## src/rtl/core2axi_arb_pkg.sv

```systemverilog
// Shared types and constants for the core-to-AXI request arbiter.
package core2axi_arb_pkg;

  localparam int unsigned BE_WIDTH   = 4;
  localparam int unsigned DATA_WIDTH = 32;

  typedef enum logic [1:0] {
    ST_IDLE = 2'd0,
    ST_LOCK = 2'd1,
    ST_RESP = 2'd2
  } arb_state_e;

endpackage

```

## src/rtl/core2axi_arbiter_if.sv

```systemverilog
// Core-side requester bundle plus bridge-side request/response bundle.
interface core2axi_arbiter_if
  import core2axi_arb_pkg::*;
#(
  parameter int unsigned N_MASTERS  = 2,
  parameter int unsigned ADDR_WIDTH = 32
) ();

  logic [N_MASTERS-1:0]                  req_i;
  logic [N_MASTERS-1:0]                  gnt_o;
  logic [N_MASTERS-1:0]                  rvalid_o;
  logic [N_MASTERS-1:0][ADDR_WIDTH-1:0]  addr_i;
  logic [N_MASTERS-1:0]                  we_i;
  logic [N_MASTERS-1:0][BE_WIDTH-1:0]    be_i;
  logic [N_MASTERS-1:0][DATA_WIDTH-1:0]  wdata_i;
  logic [DATA_WIDTH-1:0]                 rdata_o;

  logic                                  data_req_o;
  logic                                  data_gnt_i;
  logic                                  data_rvalid_i;
  logic [ADDR_WIDTH-1:0]                 data_addr_o;
  logic                                  data_we_o;
  logic [BE_WIDTH-1:0]                   data_be_o;
  logic [DATA_WIDTH-1:0]                 data_wdata_o;
  logic [DATA_WIDTH-1:0]                 data_rdata_i;

  modport slave (
    input  req_i, addr_i, we_i, be_i, wdata_i,
    input  data_gnt_i, data_rvalid_i, data_rdata_i,
    output gnt_o, rvalid_o, rdata_o,
    output data_req_o, data_addr_o, data_we_o, data_be_o, data_wdata_o
  );

  modport master (
    output req_i, addr_i, we_i, be_i, wdata_i,
    output data_gnt_i, data_rvalid_i, data_rdata_i,
    input  gnt_o, rvalid_o, rdata_o,
    input  data_req_o, data_addr_o, data_we_o, data_be_o, data_wdata_o
  );

endinterface

```

## src/rtl/core2axi_rr_sel.sv

```systemverilog
// Combinational round-robin pick: first set request at or after i_ptr, wrapping.
module core2axi_rr_sel #(
  parameter int unsigned N_MASTERS = 2
) (
  input  logic [N_MASTERS-1:0]         i_req,
  input  logic [$clog2(N_MASTERS)-1:0] i_ptr,
  output logic [$clog2(N_MASTERS)-1:0] o_idx,
  output logic                         o_valid
);

  localparam int unsigned IDX_W = $clog2(N_MASTERS);

  logic [IDX_W-1:0] w_cand;

  always_comb begin
    o_valid = 1'b0;
    o_idx   = '0;
    w_cand  = '0;
    for (int unsigned k = 0; k < N_MASTERS; k++) begin
      w_cand = IDX_W'((32'(i_ptr) + k) % N_MASTERS);
      if (!o_valid && i_req[w_cand]) begin
        o_valid = 1'b1;
        o_idx   = w_cand;
      end
    end
  end

endmodule

```

## src/rtl/core2axi_arbiter.sv

```systemverilog
// Round-robin arbiter sharing one AXI bridge port among N_MASTERS core requesters.
module core2axi_arbiter
  import core2axi_arb_pkg::*;
#(
  parameter int unsigned N_MASTERS  = 2,
  parameter int unsigned ADDR_WIDTH = 32
) (
  input logic               clk_i,
  input logic               rst_ni,
  core2axi_arbiter_if.slave bus
);

  localparam int unsigned      IDX_W = $clog2(N_MASTERS);
  localparam logic [IDX_W-1:0] LAST  = IDX_W'(N_MASTERS - 1);

  arb_state_e        state_q;
  logic [IDX_W-1:0]  owner_q;
  logic [IDX_W-1:0]  rr_q;

  logic [IDX_W-1:0]      w_win;
  logic                  w_win_valid;
  logic [IDX_W-1:0]      w_sel;
  logic                  w_active;
  logic                  w_req;
  logic                  w_fire;
  logic [ADDR_WIDTH-1:0] w_addr;

  function automatic logic [IDX_W-1:0] next_ptr(input logic [IDX_W-1:0] p);
    return (p == LAST) ? '0 : p + IDX_W'(1);
  endfunction

  core2axi_rr_sel #(
    .N_MASTERS (N_MASTERS)
  ) u_rr_sel (
    .i_req   (bus.req_i),
    .i_ptr   (rr_q),
    .o_idx   (w_win),
    .o_valid (w_win_valid)
  );

  // The selection cycle forwards the winner directly; afterwards only owner_q drives the bridge.
  always_comb begin
    w_sel    = (state_q == ST_IDLE) ? w_win : owner_q;
    w_active = ((state_q == ST_IDLE) && w_win_valid) || (state_q == ST_LOCK);
    w_req    = 1'b0;
    if (state_q == ST_IDLE)      w_req = w_win_valid;
    else if (state_q == ST_LOCK) w_req = bus.req_i[owner_q];
    w_fire   = w_req && bus.data_gnt_i;
    w_addr   = w_active ? bus.addr_i[w_sel] : '0;
  end

  always_comb begin
    bus.gnt_o        = '0;
    bus.rvalid_o     = '0;
    bus.rdata_o      = bus.data_rdata_i;
    bus.data_req_o   = w_req;
    bus.data_addr_o  = w_addr;
    bus.data_we_o    = 1'b0;
    bus.data_be_o    = '0;
    bus.data_wdata_o = '0;
    if (w_active) begin
      bus.data_we_o    = bus.we_i[w_sel];
      bus.data_be_o    = bus.be_i[w_sel];
      bus.data_wdata_o = bus.wdata_i[w_sel];
    end
    bus.gnt_o[w_sel] = w_fire;
    if ((state_q == ST_RESP) && bus.data_rvalid_i) begin
      bus.rvalid_o[owner_q] = 1'b1;
    end
  end

  always_ff @(posedge clk_i) begin
    if (!rst_ni) begin
      state_q <= ST_IDLE;
      owner_q <= '0;
      rr_q    <= '0;
    end else begin
      case (state_q)
        ST_IDLE: begin
          if (w_win_valid) begin
            owner_q <= w_win;
            if (bus.data_gnt_i) begin
              rr_q    <= next_ptr(w_win);
              state_q <= ST_RESP;
            end else begin
              state_q <= ST_LOCK;
            end
          end
        end
        ST_LOCK: begin
          if (w_fire) begin
            rr_q    <= next_ptr(owner_q);
            state_q <= ST_RESP;
          end
        end
        ST_RESP: begin
          if (bus.data_rvalid_i) state_q <= ST_IDLE;
        end
        default: state_q <= ST_IDLE;
      endcase
    end
  end

  // An owner must keep requesting until it has been granted.
  a_owner_holds_req: assert property (
    @(posedge clk_i) disable iff (!rst_ni)
    (state_q == ST_LOCK) |-> bus.req_i[owner_q]
  );

endmodule

```

## src/flat_wrapper.sv

```systemverilog
// flat-port wrapper written by rule: the top's interface ports become plain ports
module core2axi_arbiter_flat import core2axi_arb_pkg::*;
#(
  parameter int unsigned N_MASTERS  = 2,
  parameter int unsigned ADDR_WIDTH = 32
)
  (clk_i, rst_ni, bus_req_i, bus_addr_i, bus_we_i, bus_be_i, bus_wdata_i, bus_data_gnt_i, bus_data_rvalid_i, bus_data_rdata_i, bus_gnt_o, bus_rvalid_o, bus_rdata_o, bus_data_req_o, bus_data_addr_o, bus_data_we_o, bus_data_be_o, bus_data_wdata_o);
  core2axi_arbiter_if #(.N_MASTERS(N_MASTERS), .ADDR_WIDTH(ADDR_WIDTH)) bus_i ();
  input logic clk_i;
  input logic rst_ni;
  input wire logic [$bits(bus_i.req_i)-1:0] bus_req_i;
  input wire logic [$bits(bus_i.addr_i)-1:0] bus_addr_i;
  input wire logic [$bits(bus_i.we_i)-1:0] bus_we_i;
  input wire logic [$bits(bus_i.be_i)-1:0] bus_be_i;
  input wire logic [$bits(bus_i.wdata_i)-1:0] bus_wdata_i;
  input wire logic [$bits(bus_i.data_gnt_i)-1:0] bus_data_gnt_i;
  input wire logic [$bits(bus_i.data_rvalid_i)-1:0] bus_data_rvalid_i;
  input wire logic [$bits(bus_i.data_rdata_i)-1:0] bus_data_rdata_i;
  output wire logic [$bits(bus_i.gnt_o)-1:0] bus_gnt_o;
  output wire logic [$bits(bus_i.rvalid_o)-1:0] bus_rvalid_o;
  output wire logic [$bits(bus_i.rdata_o)-1:0] bus_rdata_o;
  output wire logic [$bits(bus_i.data_req_o)-1:0] bus_data_req_o;
  output wire logic [$bits(bus_i.data_addr_o)-1:0] bus_data_addr_o;
  output wire logic [$bits(bus_i.data_we_o)-1:0] bus_data_we_o;
  output wire logic [$bits(bus_i.data_be_o)-1:0] bus_data_be_o;
  output wire logic [$bits(bus_i.data_wdata_o)-1:0] bus_data_wdata_o;
  assign bus_i.req_i = bus_req_i;
  assign bus_i.addr_i = bus_addr_i;
  assign bus_i.we_i = bus_we_i;
  assign bus_i.be_i = bus_be_i;
  assign bus_i.wdata_i = bus_wdata_i;
  assign bus_i.data_gnt_i = bus_data_gnt_i;
  assign bus_i.data_rvalid_i = bus_data_rvalid_i;
  assign bus_i.data_rdata_i = bus_data_rdata_i;
  assign bus_gnt_o = bus_i.gnt_o;
  assign bus_rvalid_o = bus_i.rvalid_o;
  assign bus_rdata_o = bus_i.rdata_o;
  assign bus_data_req_o = bus_i.data_req_o;
  assign bus_data_addr_o = bus_i.data_addr_o;
  assign bus_data_we_o = bus_i.data_we_o;
  assign bus_data_be_o = bus_i.data_be_o;
  assign bus_data_wdata_o = bus_i.data_wdata_o;
  core2axi_arbiter #(.N_MASTERS(N_MASTERS), .ADDR_WIDTH(ADDR_WIDTH)) u_core (.clk_i(clk_i), .rst_ni(rst_ni), .bus(bus_i));
endmodule
```

## config.mk

```make
export PLATFORM = asap7
export DESIGN_NAME = core2axi_arbiter_flat
export DESIGN_NICKNAME = d
export VERILOG_FILES = /design/src/rtl/core2axi_arb_pkg.sv /design/src/rtl/core2axi_arbiter_if.sv /design/src/rtl/core2axi_rr_sel.sv /design/src/rtl/core2axi_arbiter.sv /design/src/flat_wrapper.sv
export SDC_FILE = /design/constraint.sdc
export NUM_CORES = 1
export LEC_CHECK = 0
export BUFFER_PORTS_ARGS = -buffer_cell BUFx3_ASAP7_75t_R
export CAP_MARGIN = 10
export CORE_ASPECT_RATIO = 2
export CORE_UTILIZATION = 39
export CORNER = TC
export DETAILED_ROUTE_END_ITERATION = 6
export GPL_ROUTABILITY_DRIVEN = 0
export HOLD_SLACK_MARGIN = 3.0
export PLACE_DENSITY = 0.95
export SLEW_MARGIN = 30
export SYNTH_ARGS = -nofsm -noshare
export SYNTH_HDL_FRONTEND = slang
export SYNTH_HIERARCHICAL = 1
export SYNTH_MINIMUM_KEEP_SIZE = 0
export SYNTH_SLANG_ARGS = --single-unit
export TNS_END_PERCENT = 100
```

## constraint.sdc

```tcl
# times in ps, capacitances in fF
create_clock -name clk_i -period 531 [get_ports clk_i]
set_input_delay 26.55 -clock clk_i [delete_from_list [all_inputs] [get_ports clk_i]]
set_output_delay 26.55 -clock clk_i [all_outputs]
set_load 1 [all_outputs]
```

* Yosys cells after proc, flatten, opt, wreduce, memory -nomap -nowiden
Index checks and enable logic that the tools add are counted.
** Word-level totals
- Memories :: 0
- Flip-flop bits (word level) :: 4
- Input bits :: 176
- ROM bits :: 0
- Output and inout bits :: 106
- Latch bits :: 0
- Logic and storage cells :: 73
- RAM bits :: 0
** Cells by class
- Bitwise logic cells :: 1
- $add $sub $neg :: 3
- Shifts and indexed selects :: 0
- Reduce and logical (&&, ||, !) cells :: 13
- Div/mod/pow operators :: 0
- Equality and inequality tests :: 6
- Mux-type cells :: 41
- Order comparisons :: 6
- Multiply operators :: 0
** Operator list (count)
- $mux 32 :: 6
- $mux 1 :: 23
- $mux 4 :: 3
- $mux 2 :: 5
- $lt 1x2->1 const B :: 4
- $logic_and 1x1->1 :: 6
- $pmux 2 s3 :: 1
- $ne 2x1->1 const B :: 2
- $ne 2x2->1 const B :: 2
- $reduce_and 4->1 :: 1
- $add 1x1->1 const B :: 3
- $reduce_and 3->1 :: 1
- $and 2x2->2 :: 1
- $demux 1 s1 :: 2
- $eq 2x1->1 const B :: 1
- $eq 2x2->1 const B :: 1
- $ge 1x1->1 const B :: 2
- $logic_not 2->1 :: 1
- $pmux 1 s2 :: 1
- $reduce_and 2->1 :: 1
- $reduce_bool 2->1 :: 1
- $logic_not 1->1 :: 1
- $logic_or 1x1->1 :: 1

* Logic depth before layout (Yosys ltp)
Gate-level depths: netlist of run 1.
- Word-level depth :: 12
- Depth in mapped cells :: 7
- Mapped depth without buffers :: 5

* By module
Netlist of run 1, hierarchy kept.
** Modules (own cells, without submodules)
- core2axi_arbiter :: seq. area each 1.166 µm², area each 30.472 µm², cells an instance 311, times used 1
- core2axi_rr_sel :: seq. area each 0.000 µm², area each 0.262 µm², cells an instance 3, times used 1

* Worst setup path before layout of run 1
No wires, ideal clock.
- Path kind :: register to output
- Start point :: register u_core.state_q[0]
- End point :: output port bus_data_addr_o[30]
- Stages on the path, launching flop included :: 7
- Path buffers :: 2
- Required time :: 504.4 ps
- Data arrival time :: 216.9 ps
- Setup slack :: 287.6 ps
- Cell sequence :: DFFHQNx1 -> NAND2x2 -> NOR2x2 -> BUFx3 -> BUFx6f -> OA21x2 -> OA21x2
** Between the ends
- Longest elaborated chain between the ends :: 5
- Elaborated cells on any way between the ends :: 8
- Those cells by class :: eq/ne (1); mux (4); reduce/logical (3)
** RTL lines
- start: declaration :: line core2axi_arbiter.sv:16 : arb_state_e state_q;
- start signal: assignment :: line core2axi_arbiter.sv:74 : state_q <= ST_IDLE;
- start signal: assignment :: line core2axi_arbiter.sv:84 : state_q <= ST_RESP;
- start signal: assignment :: line core2axi_arbiter.sv:86 : state_q <= ST_LOCK;
- $logic_not 2->1 :: line core2axi_arbiter.sv:43, core2axi_arbiter.sv:44
- $mux 1 :: line core2axi_arbiter.sv:43 : w_sel = (state_q == ST_IDLE) ? w_win : owner_q;
- $mux 32 (implied by the code) (2 in series) :: line core2axi_arbiter.sv:49 : w_addr = w_active ? bus.addr_i[w_sel] : '0;
- $mux 32 (*) :: line core2axi_arbiter.sv:49
- end: declaration :: line flat_wrapper.sv:23 : output wire logic [$bits(bus_i.data_addr_o)-1:0] bus_data_addr_o;
Every way passes the cells marked *; elsewhere a longest branch is shown, timed or not. The select of a mux whose other input is x is not followed.

* Worst setup path after layout of run 1
- Start point :: register u_core.state_q[0]
- End point :: output port bus_data_wdata_o[5]
** Between the ends
- Longest elaborated chain between the ends :: 5
- Elaborated cells on any way between the ends :: 8
- Those cells by class :: eq/ne (1); mux (4); reduce/logical (3)
** RTL lines
- $logic_not 2->1 :: line core2axi_arbiter.sv:43, core2axi_arbiter.sv:44
- $mux 1 :: line core2axi_arbiter.sv:43
- $mux 32 (implied by the code) (2 in series) :: line core2axi_arbiter.sv:64 : bus.data_wdata_o = bus.wdata_i[w_sel];
- $mux 32 (*) :: line core2axi_arbiter.sv:61 : if (w_active) begin
- end: declaration :: line flat_wrapper.sv:26 : output wire logic [$bits(bus_i.data_wdata_o)-1:0] bus_data_wdata_o;
Marked as above.

==> results of run 1 <==
logic make-up (layout without fill, tap and decap cells):
family,Yosys count,in the layout,share of synthesized area
simple gates,87,87,0.265
compound gates,146,146,0.493
flops,4,4,0.0380
buf+inv,77,236,0.204
registers in the layout, indices dropped and copies added (netlist names):
signal          flops
u_core/owner_q      1
u_core/rr_q         1
u_core/state_q      2
critical path: stages, from the launching register on:
cell and delay, ps:
DFFHQNx1 75, INVx1 26, OA21x2 91, BUFx3 66, OA21x2 32, BUFx3 17
area by class of cell:
cell class	count	area, um2	area share
Multi-Input combinational cell	233	23.3	0.485
Clock buffer	3	0.306	0.00637
Timing Repair Buffer	225	20.3	0.422
Tap cell	92	2.68	0.0558
Inverter	8	0.350	0.00728
Sequential cell	4	1.17	0.0243
cells in the final DEF (no fill, tap or decap):
cell and instances:
BUFx3 220, OA21x2 140, AND3x1 70, INVx1 8, NAND2x1 4, DFFHQNx1 4
BUFx4 3, AND2x2 2, AOI21x1 2, AND4x1 2, OA211x2 2, BUFx12f 2
BUFx6f 2, NAND2x2 1, OR2x2 1, NOR2x2 1, AND2x4 1, AO211x2 1
NAND3x1 1, AND5x2 1, AOI211x1 1, OR4x1 1, OR3x1 1, BUFx10 1
OR2x4 1
metal layers:
| metal | share of wire | up-vias | GRT usage |
|---|---|---|---|
| M7 | 0 | - | 0 |
| M1 | - | 1414 | - |
| M4 | 0.21 | 96 | 0.0956 |
| M6 | 0.0046 | 0 | 0.00730 |
| M2 | 0.33 | 1746 | 0.202 |
| M3 | 0.41 | 330 | 0.186 |
| M5 | 0.044 | 24 | 0.0257 |
path summary, 6_finish.rpt:
check                                  from                              to  slack [ps]
max          u_core/state_q[0]$_SDFFE_PN0P_             bus_data_wdata_o[5]         142
min                                  rst_ni  u_core/state_q[1]$_SDFFE_PN0P_          10
max reg2reg  u_core/state_q[0]$_SDFFE_PN0P_        u_core/rr_q$_SDFFE_PN0P_         245
min reg2reg        u_core/rr_q$_SDFFE_PN0P_        u_core/rr_q$_SDFFE_PN0P_          59
power breakdown:
group	total (mW)	switching, mW	internal [mW]
clock	0.0134	0.00344	0.0100
sequential	0.0116	0.00135	0.0102
combinational	0.182	0.0694	0.112
through the flow:
stage / setup WS (ps) / utilization / hold slack, ps
floorplan: 288 / - / 35.5
global placement: 187 / 0.606 / 53.1
detailed placement: 194 / 0.613 / 53.1
CTS: 146 / 0.617 / 9.14
global route: 129 / 0.623 / 11.1
finish: 142 / 0.623 / 10.1
==> metrics.txt, run 1 <==
Hold Path Class input pin to register; IO buf count 217; total track usage 0.104; Reg2Reg Depth 4; Tot Pwr roughly 0.21 mW; Synth Area per Inst around 0.1 um2; M4 Routed Length 227 um; Hold Path Depth 3; top post-synthesis cells by count 140 x OA21x2, 70 x AND3x1, 50 x BUFx2; max-cap violation count 0; CTS tree done; Final Net Count 651; clk sinks 4; leading area contributor after synthesis OA21x2; clock tree buffer depth 2; Post-CTS Hold Fix Bufs 0; Synth Cell Area between 30 and 40 um2; setup tns final 0 ps; clock root cell BUFx4; Area growth, synth to finish 56.4%; Post-Syn Nets 490; detailed-route via count 3610; Synth Flop Type DFFHQNx1; Critical Path End Type output pin; design area approximately 48 um2; flops & latches, synth 4; Final Setup Violations 0; Synth Warn # 34; Num CTS Buffers 3; number of fill cells in the layout 433; core area approximately 77 um2; async set or reset register ratio after synthesis 0; Crit Path Class register to output pin; clock latency at the later pin of the worst-skew pair ~44 ps; post-synthesis cell count 314; top-count cell post-synth OA21x2; Worst setup SP type register; post-route insts no fill between 500 and 600; wire length on M2 between 300 and 400 um; Synth area leaders OA21x2 46%, AND3x1 20%, BUFx2 12%; Initial Util 0.398; 1st-iter DRT viols 71; Die Width slightly above 8 um; Slew Limit Fails 0; Worst Max-Slew Pin Slew approximately 170 ps; hpwl dp ~860 um; DRC Markers 0; post_cts resized 0; CP arrival 362 ps; Pleak a little under 50 nW; Top-Level Pins about 280; Die ar. 120 um2; first-pass GRT wire length 1630 um; fin crit period 389 ps; WL/cell 1.92 um; Final Hold Viols 0; Reg clk slew, reported paths 10 ps; Clock Skew ~0.85 ps; post-route ant nets 0; ANT cells 0; Worst slew margin 0.477; vias in the first global route between 3000 and 4000; drt pass-1 iters 4; H-tree Lvls 1; worst ir drop on vdd 1040 uV; PwrDens about 4300 nW/um2; Peak Freq roughly 2600 MHz; postcts setup bufs 0; Remaining Overflow, GRT 0; status finished clean; register area share after synthesis 0.0380; DP Area around 47 um2; share of cells above drive strength 1 0.801; row count 46; WL final approximately 1100 um; final worst-path cycle share 0.732; Die Y 14.6 um; count of different cell masters after synthesis 24; vias per cell about 6.4; pin count of the biggest net entering global routing 70; CP max FO 46; Placed Cells 560; Synth top area share 0.465; M3 WL ~450 um; RSZ-0062 raised after global routing no; Critical Path RT around 500 ps
No activity file was read; power rests on OpenSTA's default activity.
==> run 2, diff against run 1 <==
--- a/config.mk
+++ b/config.mk
@@ -5,15 +5,16 @@
 export SDC_FILE = /design/constraint.sdc
 export NUM_CORES = 1
 export LEC_CHECK = 0
+export ABC_AREA = 1
 export BUFFER_PORTS_ARGS = -buffer_cell BUFx3_ASAP7_75t_R
 export CAP_MARGIN = 10
 export CORE_ASPECT_RATIO = 2
-export CORE_UTILIZATION = 39
+export CORE_UTILIZATION = 35
 export CORNER = TC
 export DETAILED_ROUTE_END_ITERATION = 6
 export GPL_ROUTABILITY_DRIVEN = 0
 export HOLD_SLACK_MARGIN = 3.0
-export PLACE_DENSITY = 0.95
+export PLACE_DENSITY = 0.88
 export SLEW_MARGIN = 30
 export SYNTH_ARGS = -nofsm -noshare
 export SYNTH_HDL_FRONTEND = slang
==> constraint.sdc (replaced) <==
# times in ps, capacitances in fF
create_clock -name clk_i -period 330 [get_ports clk_i]
set_input_delay 16.5 -clock clk_i [delete_from_list [all_inputs] [get_ports clk_i]]
set_output_delay 16.5 -clock clk_i [all_outputs]
set_load 1 [all_outputs]
==> run 2 against run 1 <==
Effect of this change: sequential power grew 72%; worst hold slack gained 0.46 ps; non-clock buffer count grew 10; clock skew shrank 0.20 ps; synthesized area grew 10%; first-iteration DRC count shrank 56%; via count shrank 9.0%; combinational power grew 71%; die area grew 18%.
==> metrics.txt, run 2 <==
Top-Level Pins 282 (unchanged); top-count cell post-synth NAND2x1; Slowest-stage cell, CP DFFHQNx2; Final Setup Violations 0 (unchanged); drt pass-1 iters 4 (unchanged); worst ir drop on vdd 1460 uV (+39%); Initial Util 0.355 (-0.0433); Die Y 15.9 um (+9.2%); DRC Markers 0 (unchanged); Synth Cell Area 33.8 um2 (+10%); leading area contributor after synthesis AOI21x1; Slew Limit Fails 0 (unchanged); Sw Ratio 0.472 (+0.113); Worst Max-Slew Pin Slew 77.5 ps (-90.0 ps); share of cells above drive strength 1 0.665 (-0.137); Peak Freq between 3000 and 4000 MHz; hpwl dp 934 um (+8.0%); Internal 0.187 mW (+41%); Crit path largest cell delay 76 ps (-15 ps); status finished clean; Clock Skew 0.651 ps (-0.201 ps); flops & latches, synth 4 (unchanged); design area 55.3 um2 (+15%); CP arrival 305 ps (-57 ps); Die Width 8.95 um (+8.1%); register area share after synthesis 0.0345 (-0.00345); first-pass GRT wire length 1590 um (-2.1%); Synth area leaders AOI21x1 26%, NAND2x2 23%, NAND2x1 23%; P_sw 0.167 mW (+120%); Synth Area per Inst 0.108 um2 (+11%); Final Hold Viols 0 (unchanged); Reg clk slew, reported paths 10 ps (about the same); fin crit period 321 ps; Critical Path RT 314 ps (-191 ps); M2 global-route usage 0.137 (-0.0647); Die ar. 142 um2 (+18%); CP dominant cell by count NOR2x2; Worst slew margin 0.758 (+0.281); IO buf count 217 (unchanged); sequential fraction of design power 0.057 (about the same); top post-synthesis cells by count 89 x NAND2x1, 74 x AOI21x1, 54 x NAND2x2; post-route ant nets 0 (unchanged); Pleak 52.4 nW (+8.2%); Place WS 40.6 ps (-153 ps); Crit Path Class register to output pin; biggest regs u_core/state_q: 2 flops, u_core/owner_q: 1 flops, u_core/rr_q: 1 flops; M3 usage 0.192 (+0.00596); pin count of the biggest net entering global routing 71 (+1.4%); max-cap violation count 0 (unchanged); WL/cell 1.84 um (-4.4%); Num CTS Buffers 3 (unchanged); Area growth, synth to finish 63.6%; most frequent cells in the layout 221 x BUFx3, 76 x NAND2x2, 74 x AOI21x1, 67 x NAND2x1, 10 x INVx1; Worst setup SP type register; total track usage 0.0875 (-0.0163); clock power share 0.062 (-0.003); sequence of cells on the critical path AND2x4 > NOR2x2 > NOR2x2 > BUFx6f > BUFx8 > NAND2x1 > AOI21x1 > BUFx3; 1st-iter DRT viols 31 (-56%); most used routing layer M3; clock tree buffer depth 2 (unchanged); ANT cells 0 (unchanged); most common cell after layout, fill and taps aside BUFx3; vias per cell 5.50 (-14%); Tot Pwr 0.354 mW (+71%); vias in the first global route 3507 (+3.2%); clock root cell BUFx4; async set or reset register ratio after synthesis 0 (unchanged); Synth Warn # 34 (unchanged); fin worst setup slack 8.56 ps (-134 ps); clk sinks 4 (unchanged); Synth top area share 0.255 (-0.210); detailed-route via count 3286 (-9.0%); PwrDens 6390 nW/um2 (+49%); DP Area 51.7 um2 (+9.3%); Post-Syn Nets 488 (-0.41%); final worst-path cycle share 0.974; Final Net Count 673 (+3.4%); max FFs per register 2 (unchanged); WL final 1100 um (+1.0%); Remaining Overflow, GRT 0 (unchanged); clock latency at the later pin of the worst-skew pair 44 ps (about the same); GR Util M4 0.0391 (-0.0565); CP max FO 17 (-63%); combinational power share 0.881 (+0.002); Hold Path Class input pin to register; post-synthesis cell count 312 (-0.64%); CTS tree done; core area 95.2 um2 (+23%); H-tree Lvls 1 (unchanged); count of different cell masters after synthesis 22 (-8.3%); row count 51 (+11%); Critical Path End Type output pin; Synth Flop Type DFFHQNx1; most flop-heavy register u_core/state_q
run 2: power by group through the flow:
| stage | sequential (mW) | clock (mW) | combinational, mW |
|---|---|---|---|
| finish | 0.0200 | 0.0220 | 0.312 |
| global route | 0.0201 | 0.0230 | 0.325 |
| CTS | 0.0198 | 0.0220 | 0.287 |
| detailed placement | 0.0201 | 0 | 0.284 |
| global placement | 0.0200 | 0 | 0.280 |
| floorplan | 0.0190 | 0 | 0.182 |
run 2: timing repair:
item,4_1_cts,5_1_grt
setup buffers,0,5
hold buffers,1,0
endpoints found under the hold margin,2,0
pin swaps,0,6
gates cloned,0,3
endpoints found under the setup margin,11,70
resized for setup,5,31
run 2: layout make-up:
cell class	count	area (um2)
clock buffers	3	0.306
fillers	497	39.9
inverters	14	0.729
multi-input cells	239	27.8
flip-flops and latches	4	1.18
well taps	102	2.97
repair buffers	235	22.3
run 2: per-layer routing:
layer	wire (um)	vias up
M1	-	1323
M2	284	1552
M3	549	251
M4	131	156
M5	131	4
M6	0	0
M7	0	-
run 2: cells by family (layout without fill, tap and decap cells):
kind of cell | count (synthesis) | in the layout | synth area share
compound gates | 81 | 81 | 0.277
simple gates | 158 | 158 | 0.508
buf+inv | 69 | 252 | 0.180
flops | 4 | 4 | 0.0345
run 2: final timing paths:
kind	endpoint	slack (ps)	from	cells past startpoint
max	bus_data_addr_o[8]	9	u_core/state_q[0]$_SDFFE_PN0P_	8
min	u_core/state_q[1]$_SDFFE_PN0P_	11	rst_ni	3
max reg2reg	u_core/rr_q$_SDFFE_PN0P_	87	u_core/state_q[0]$_SDFFE_PN0P_	7
min reg2reg	u_core/rr_q$_SDFFE_PN0P_	81	u_core/rr_q$_SDFFE_PN0P_	4
run 2: critical path, delay by kind of cell (launching register included):
kind	cells	cell delay [ps]
AO/OA/AOI/OAI	1	12
buffers and inverters	3	83
flip-flops	1	76
AND/OR/NAND/NOR	4	86
run 2: stage by stage:
stage | utilization | std cells | hold slack (ps) | setup TNS, ps
after global routing | 0.581 | 597 | 10.3 | -4.50
after CTS | 0.550 | 589 | 9.59 | -4.95
after detailed placement | 0.543 | 585 | 33.0 | 0
after global placement | 0.543 | 585 | 33.0 | 0
after floorplan | - | 312 | 19.6 | 0
final | 0.581 | 597 | 10.6 | 0
==> run 3, diff against run 2 <==
--- a/config.mk
+++ b/config.mk
@@ -5,16 +5,15 @@
 export SDC_FILE = /design/constraint.sdc
 export NUM_CORES = 1
 export LEC_CHECK = 0
-export ABC_AREA = 1
 export BUFFER_PORTS_ARGS = -buffer_cell BUFx3_ASAP7_75t_R
 export CAP_MARGIN = 10
 export CORE_ASPECT_RATIO = 2
-export CORE_UTILIZATION = 35
+export CORE_UTILIZATION = 33
 export CORNER = TC
 export DETAILED_ROUTE_END_ITERATION = 6
 export GPL_ROUTABILITY_DRIVEN = 0
 export HOLD_SLACK_MARGIN = 3.0
-export PLACE_DENSITY = 0.88
+export PLACE_DENSITY = 0.87
 export SLEW_MARGIN = 30
 export SYNTH_ARGS = -nofsm -noshare
 export SYNTH_HDL_FRONTEND = slang
==> run 3 against run 2 <==
Effect of this change: clock skew is 0.18 ps higher; design area down 12%; fmax grew 0.25%; core utilization shrank 5.0 points; combinational power fell by 7.1%; global-route usage is 0.27 points higher.
==> metrics.txt, run 3 (same netlist as run 1, synthesis figures left out) <==
hpwl dp 881 um (-5.7%); Reg clk slew, reported paths 10 ps (about the same); area of the multi-input gates 23.3 um2 (-16%); pin count of the biggest net entering global routing 70 (-1.4%); WL/cell 1.90 um (+3.4%); number of fill cells in the layout 496 (-0.20%); clk sinks 4 (unchanged); Final Setup Violations 0 (unchanged); Worst Max-Slew Pin Slew 90.0 ps (+12.4 ps); detailed-route via count 3656 (+11%); sequence of cells on the critical path NAND2x2 > OR2x2 > BUFx4 > AND3x1 > OA21x2 > BUFx3; row count 50 (-2.0%); Critical Path End Type output pin; Slowest-stage cell, CP DFFHQNx2; HP Start bus_data_gnt_i; clock latency at the later pin of the worst-skew pair 44 ps (about the same); vias per cell 6.33 (+15%); flop-to-flop setup slack 81 ps (-5 ps); status finished clean; Initial Util 0.337 (-0.0180); vias in the first global route 3315 (-5.5%); Crit path buffers/inverters 2 (-1); clock root cell BUFx4; max-cap violation count 0 (unchanged); Num CTS Buffers 3 (unchanged); most flop-heavy register u_core/state_q; Top-Level Pins 282 (unchanged); FF/Latch Area 1.18 um2 (unchanged); Place WS 52.5 ps (+11.9 ps); M4 Routed Length 248 um (+89%); CP max FO 36 (+19); Peak Freq 3120 MHz (+0.25%); total track usage 0.0902 (+0.00271); clock tree buffer depth 2 (unchanged); drt pass-1 iters 4 (unchanged); Hold Path Class input pin to register; Reg2Reg Depth 5 (-2); Crit Path Class register to output pin; RSZ-0062 raised after global routing no; DRC Markers 0 (unchanged); CTS tree done; core area 91.1 um2 (-4.3%); Clock Skew 0.830 ps (+0.179 ps); Die Width 8.82 um (-1.4%); Area growth, synth to finish 57.6%; CP arrival 304 ps (about the same); first-pass GRT wire length 1630 um (+2.5%); RR Endpoint u_core/rr_q$_SDFFE_PN0P_; WL final 1100 um (about the same); biggest regs u_core/state_q: 2 flops, u_core/owner_q: 1 flops, u_core/rr_q: 1 flops; reg2reg start u_core/state_q[0]$_SDFFE_PN0P_; Hold Path Depth 5 (+2); PwrDens 6820 nW/um2 (+6.7%); IO buf count 217 (unchanged); fin crit period 321 ps (-0.802 ps); setup tns final 0 ps (unchanged); max FFs per register 2 (unchanged); Pleak 48.6 nW (-7.3%); Crit path max-delay family simple AND/OR/NAND/NOR gates; final worst-path cycle share 0.972 (-0.00243); ANT cells 0 (unchanged); Remaining Overflow, GRT 0 (unchanged); Worst setup SP type register; Die Y 15.6 um (-1.6%); Final Hold Viols 0 (unchanged); 1st-iter DRT viols 58 (+87%); M3 WL 418 um (-24%); end of the worst hold path u_core/state_q[0]$_SDFFE_PN0P_; Final Net Count 656 (-2.5%); H-tree Lvls 1 (unchanged); DP Area 47.9 um2 (-7.4%); Die ar. 138 um2 (-2.9%); most common cell after layout, fill and taps aside BUFx3; Critical Path RT 314 ps (about the same); design area 48.4 um2 (-12%); Worst slew margin 0.719 (-0.0388); Slew Limit Fails 0 (unchanged); wire length on M2 382 um (+35%); most frequent cells in the layout 221 x BUFx3, 140 x OA21x2, 70 x AND3x1, 8 x INVx1, 5 x BUFx6f; Crit path largest cell delay 75 ps (about the same); worst ir drop on vdd 1610 uV (+10%); post-route ant nets 0 (unchanged); fin worst setup slack 9.36 ps (+0.802 ps); share of cells above drive strength 1 0.805 (+0.141)
-- run 3: cell count changes in the layout (fill, tap and decap cells not counted), sizes merged, moves of 2 or more --
cell   delta
NAND2   -138
OA211     +2
BUF       -5
OA21    +137
AOI21    -72
NOR2      -3
INV       -6
OAI21     -3
AND3     +66
-- run 3: how the worst max path moves through the flow --
stage	slack, ps	start	to	cells after the start
after floorplan	97	u_core/state_q[0]$_SDFFE_PN0P_	bus_data_addr_o[30]	6
after global placement	57	u_core/state_q[0]$_SDFFE_PN0P_	bus_data_addr_o[11]	6
after detailed placement	53	u_core/state_q[0]$_SDFFE_PN0P_	bus_data_addr_o[11]	6
after CTS	5	u_core/state_q[0]$_SDFFE_PN0P_	bus_data_addr_o[11]	6
after global routing	2	u_core/state_q[0]$_SDFFE_PN0P_	bus_data_wdata_o[13]	6
final	9	u_core/state_q[0]$_SDFFE_PN0P_	bus_data_addr_o[11]	6
-- run 3: cell type report --
class | instances | area share
clock buffer | 3 | 0.00632
inverter | 8 | 0.00722
multi-input combinational | 233 | 0.481
sequential | 4 | 0.0244
tap | 100 | 0.0602
timing repair buffer | 230 | 0.421
-- run 3: worst reg2reg max path, stage delays in order, from the launching register on --
cell and delay, ps:
DFFHQNx2 75, NAND2x2 29, NAND2x1 17, BUFx3 45, AND5x2 54, AOI211x1 15
-- run 3: timing repair --
action / CTS / global route
setup buffers: 0 / 0
endpoints found under the setup margin: 0 / 36
hold buffers: 3 / 0
resized for setup: 0 / 2
endpoints found under the hold margin: 3 / 0
-- run 3: where the power goes --
part / total, mW / switching, mW / internal [mW]
combinational: 0.290 / 0.112 / 0.178
sequential: 0.0186 / 0.00213 / 0.0165
clock: 0.0218 / 0.00569 / 0.0161
total: 0.330 / 0.120 / 0.211
-- run 3: through the flow --
stage | total power, mW | hold WS (ps) | cells | utilization
after floorplan | 0.215 | 25.4 | 314 | -
after global placement | 0.307 | 33.0 | 572 | 0.525
after detailed placement | 0.308 | 33.0 | 572 | 0.525
after CTS | 0.331 | 17.4 | 578 | 0.531
after global routing | 0.343 | 19.3 | 578 | 0.532
final | 0.330 | 16.6 | 578 | 0.532
-- run 3: metal layers --
metal  global-route usage  vias to the layer above  part of all wire
M6                0.00382                        0           0.00091
M7                      0                        -                 0
M2                  0.187                     1786              0.35
M5                 0.0229                       14             0.043
M1                      -                     1424                 -
M3                  0.150                      352              0.38
M4                 0.0860                       80              0.23
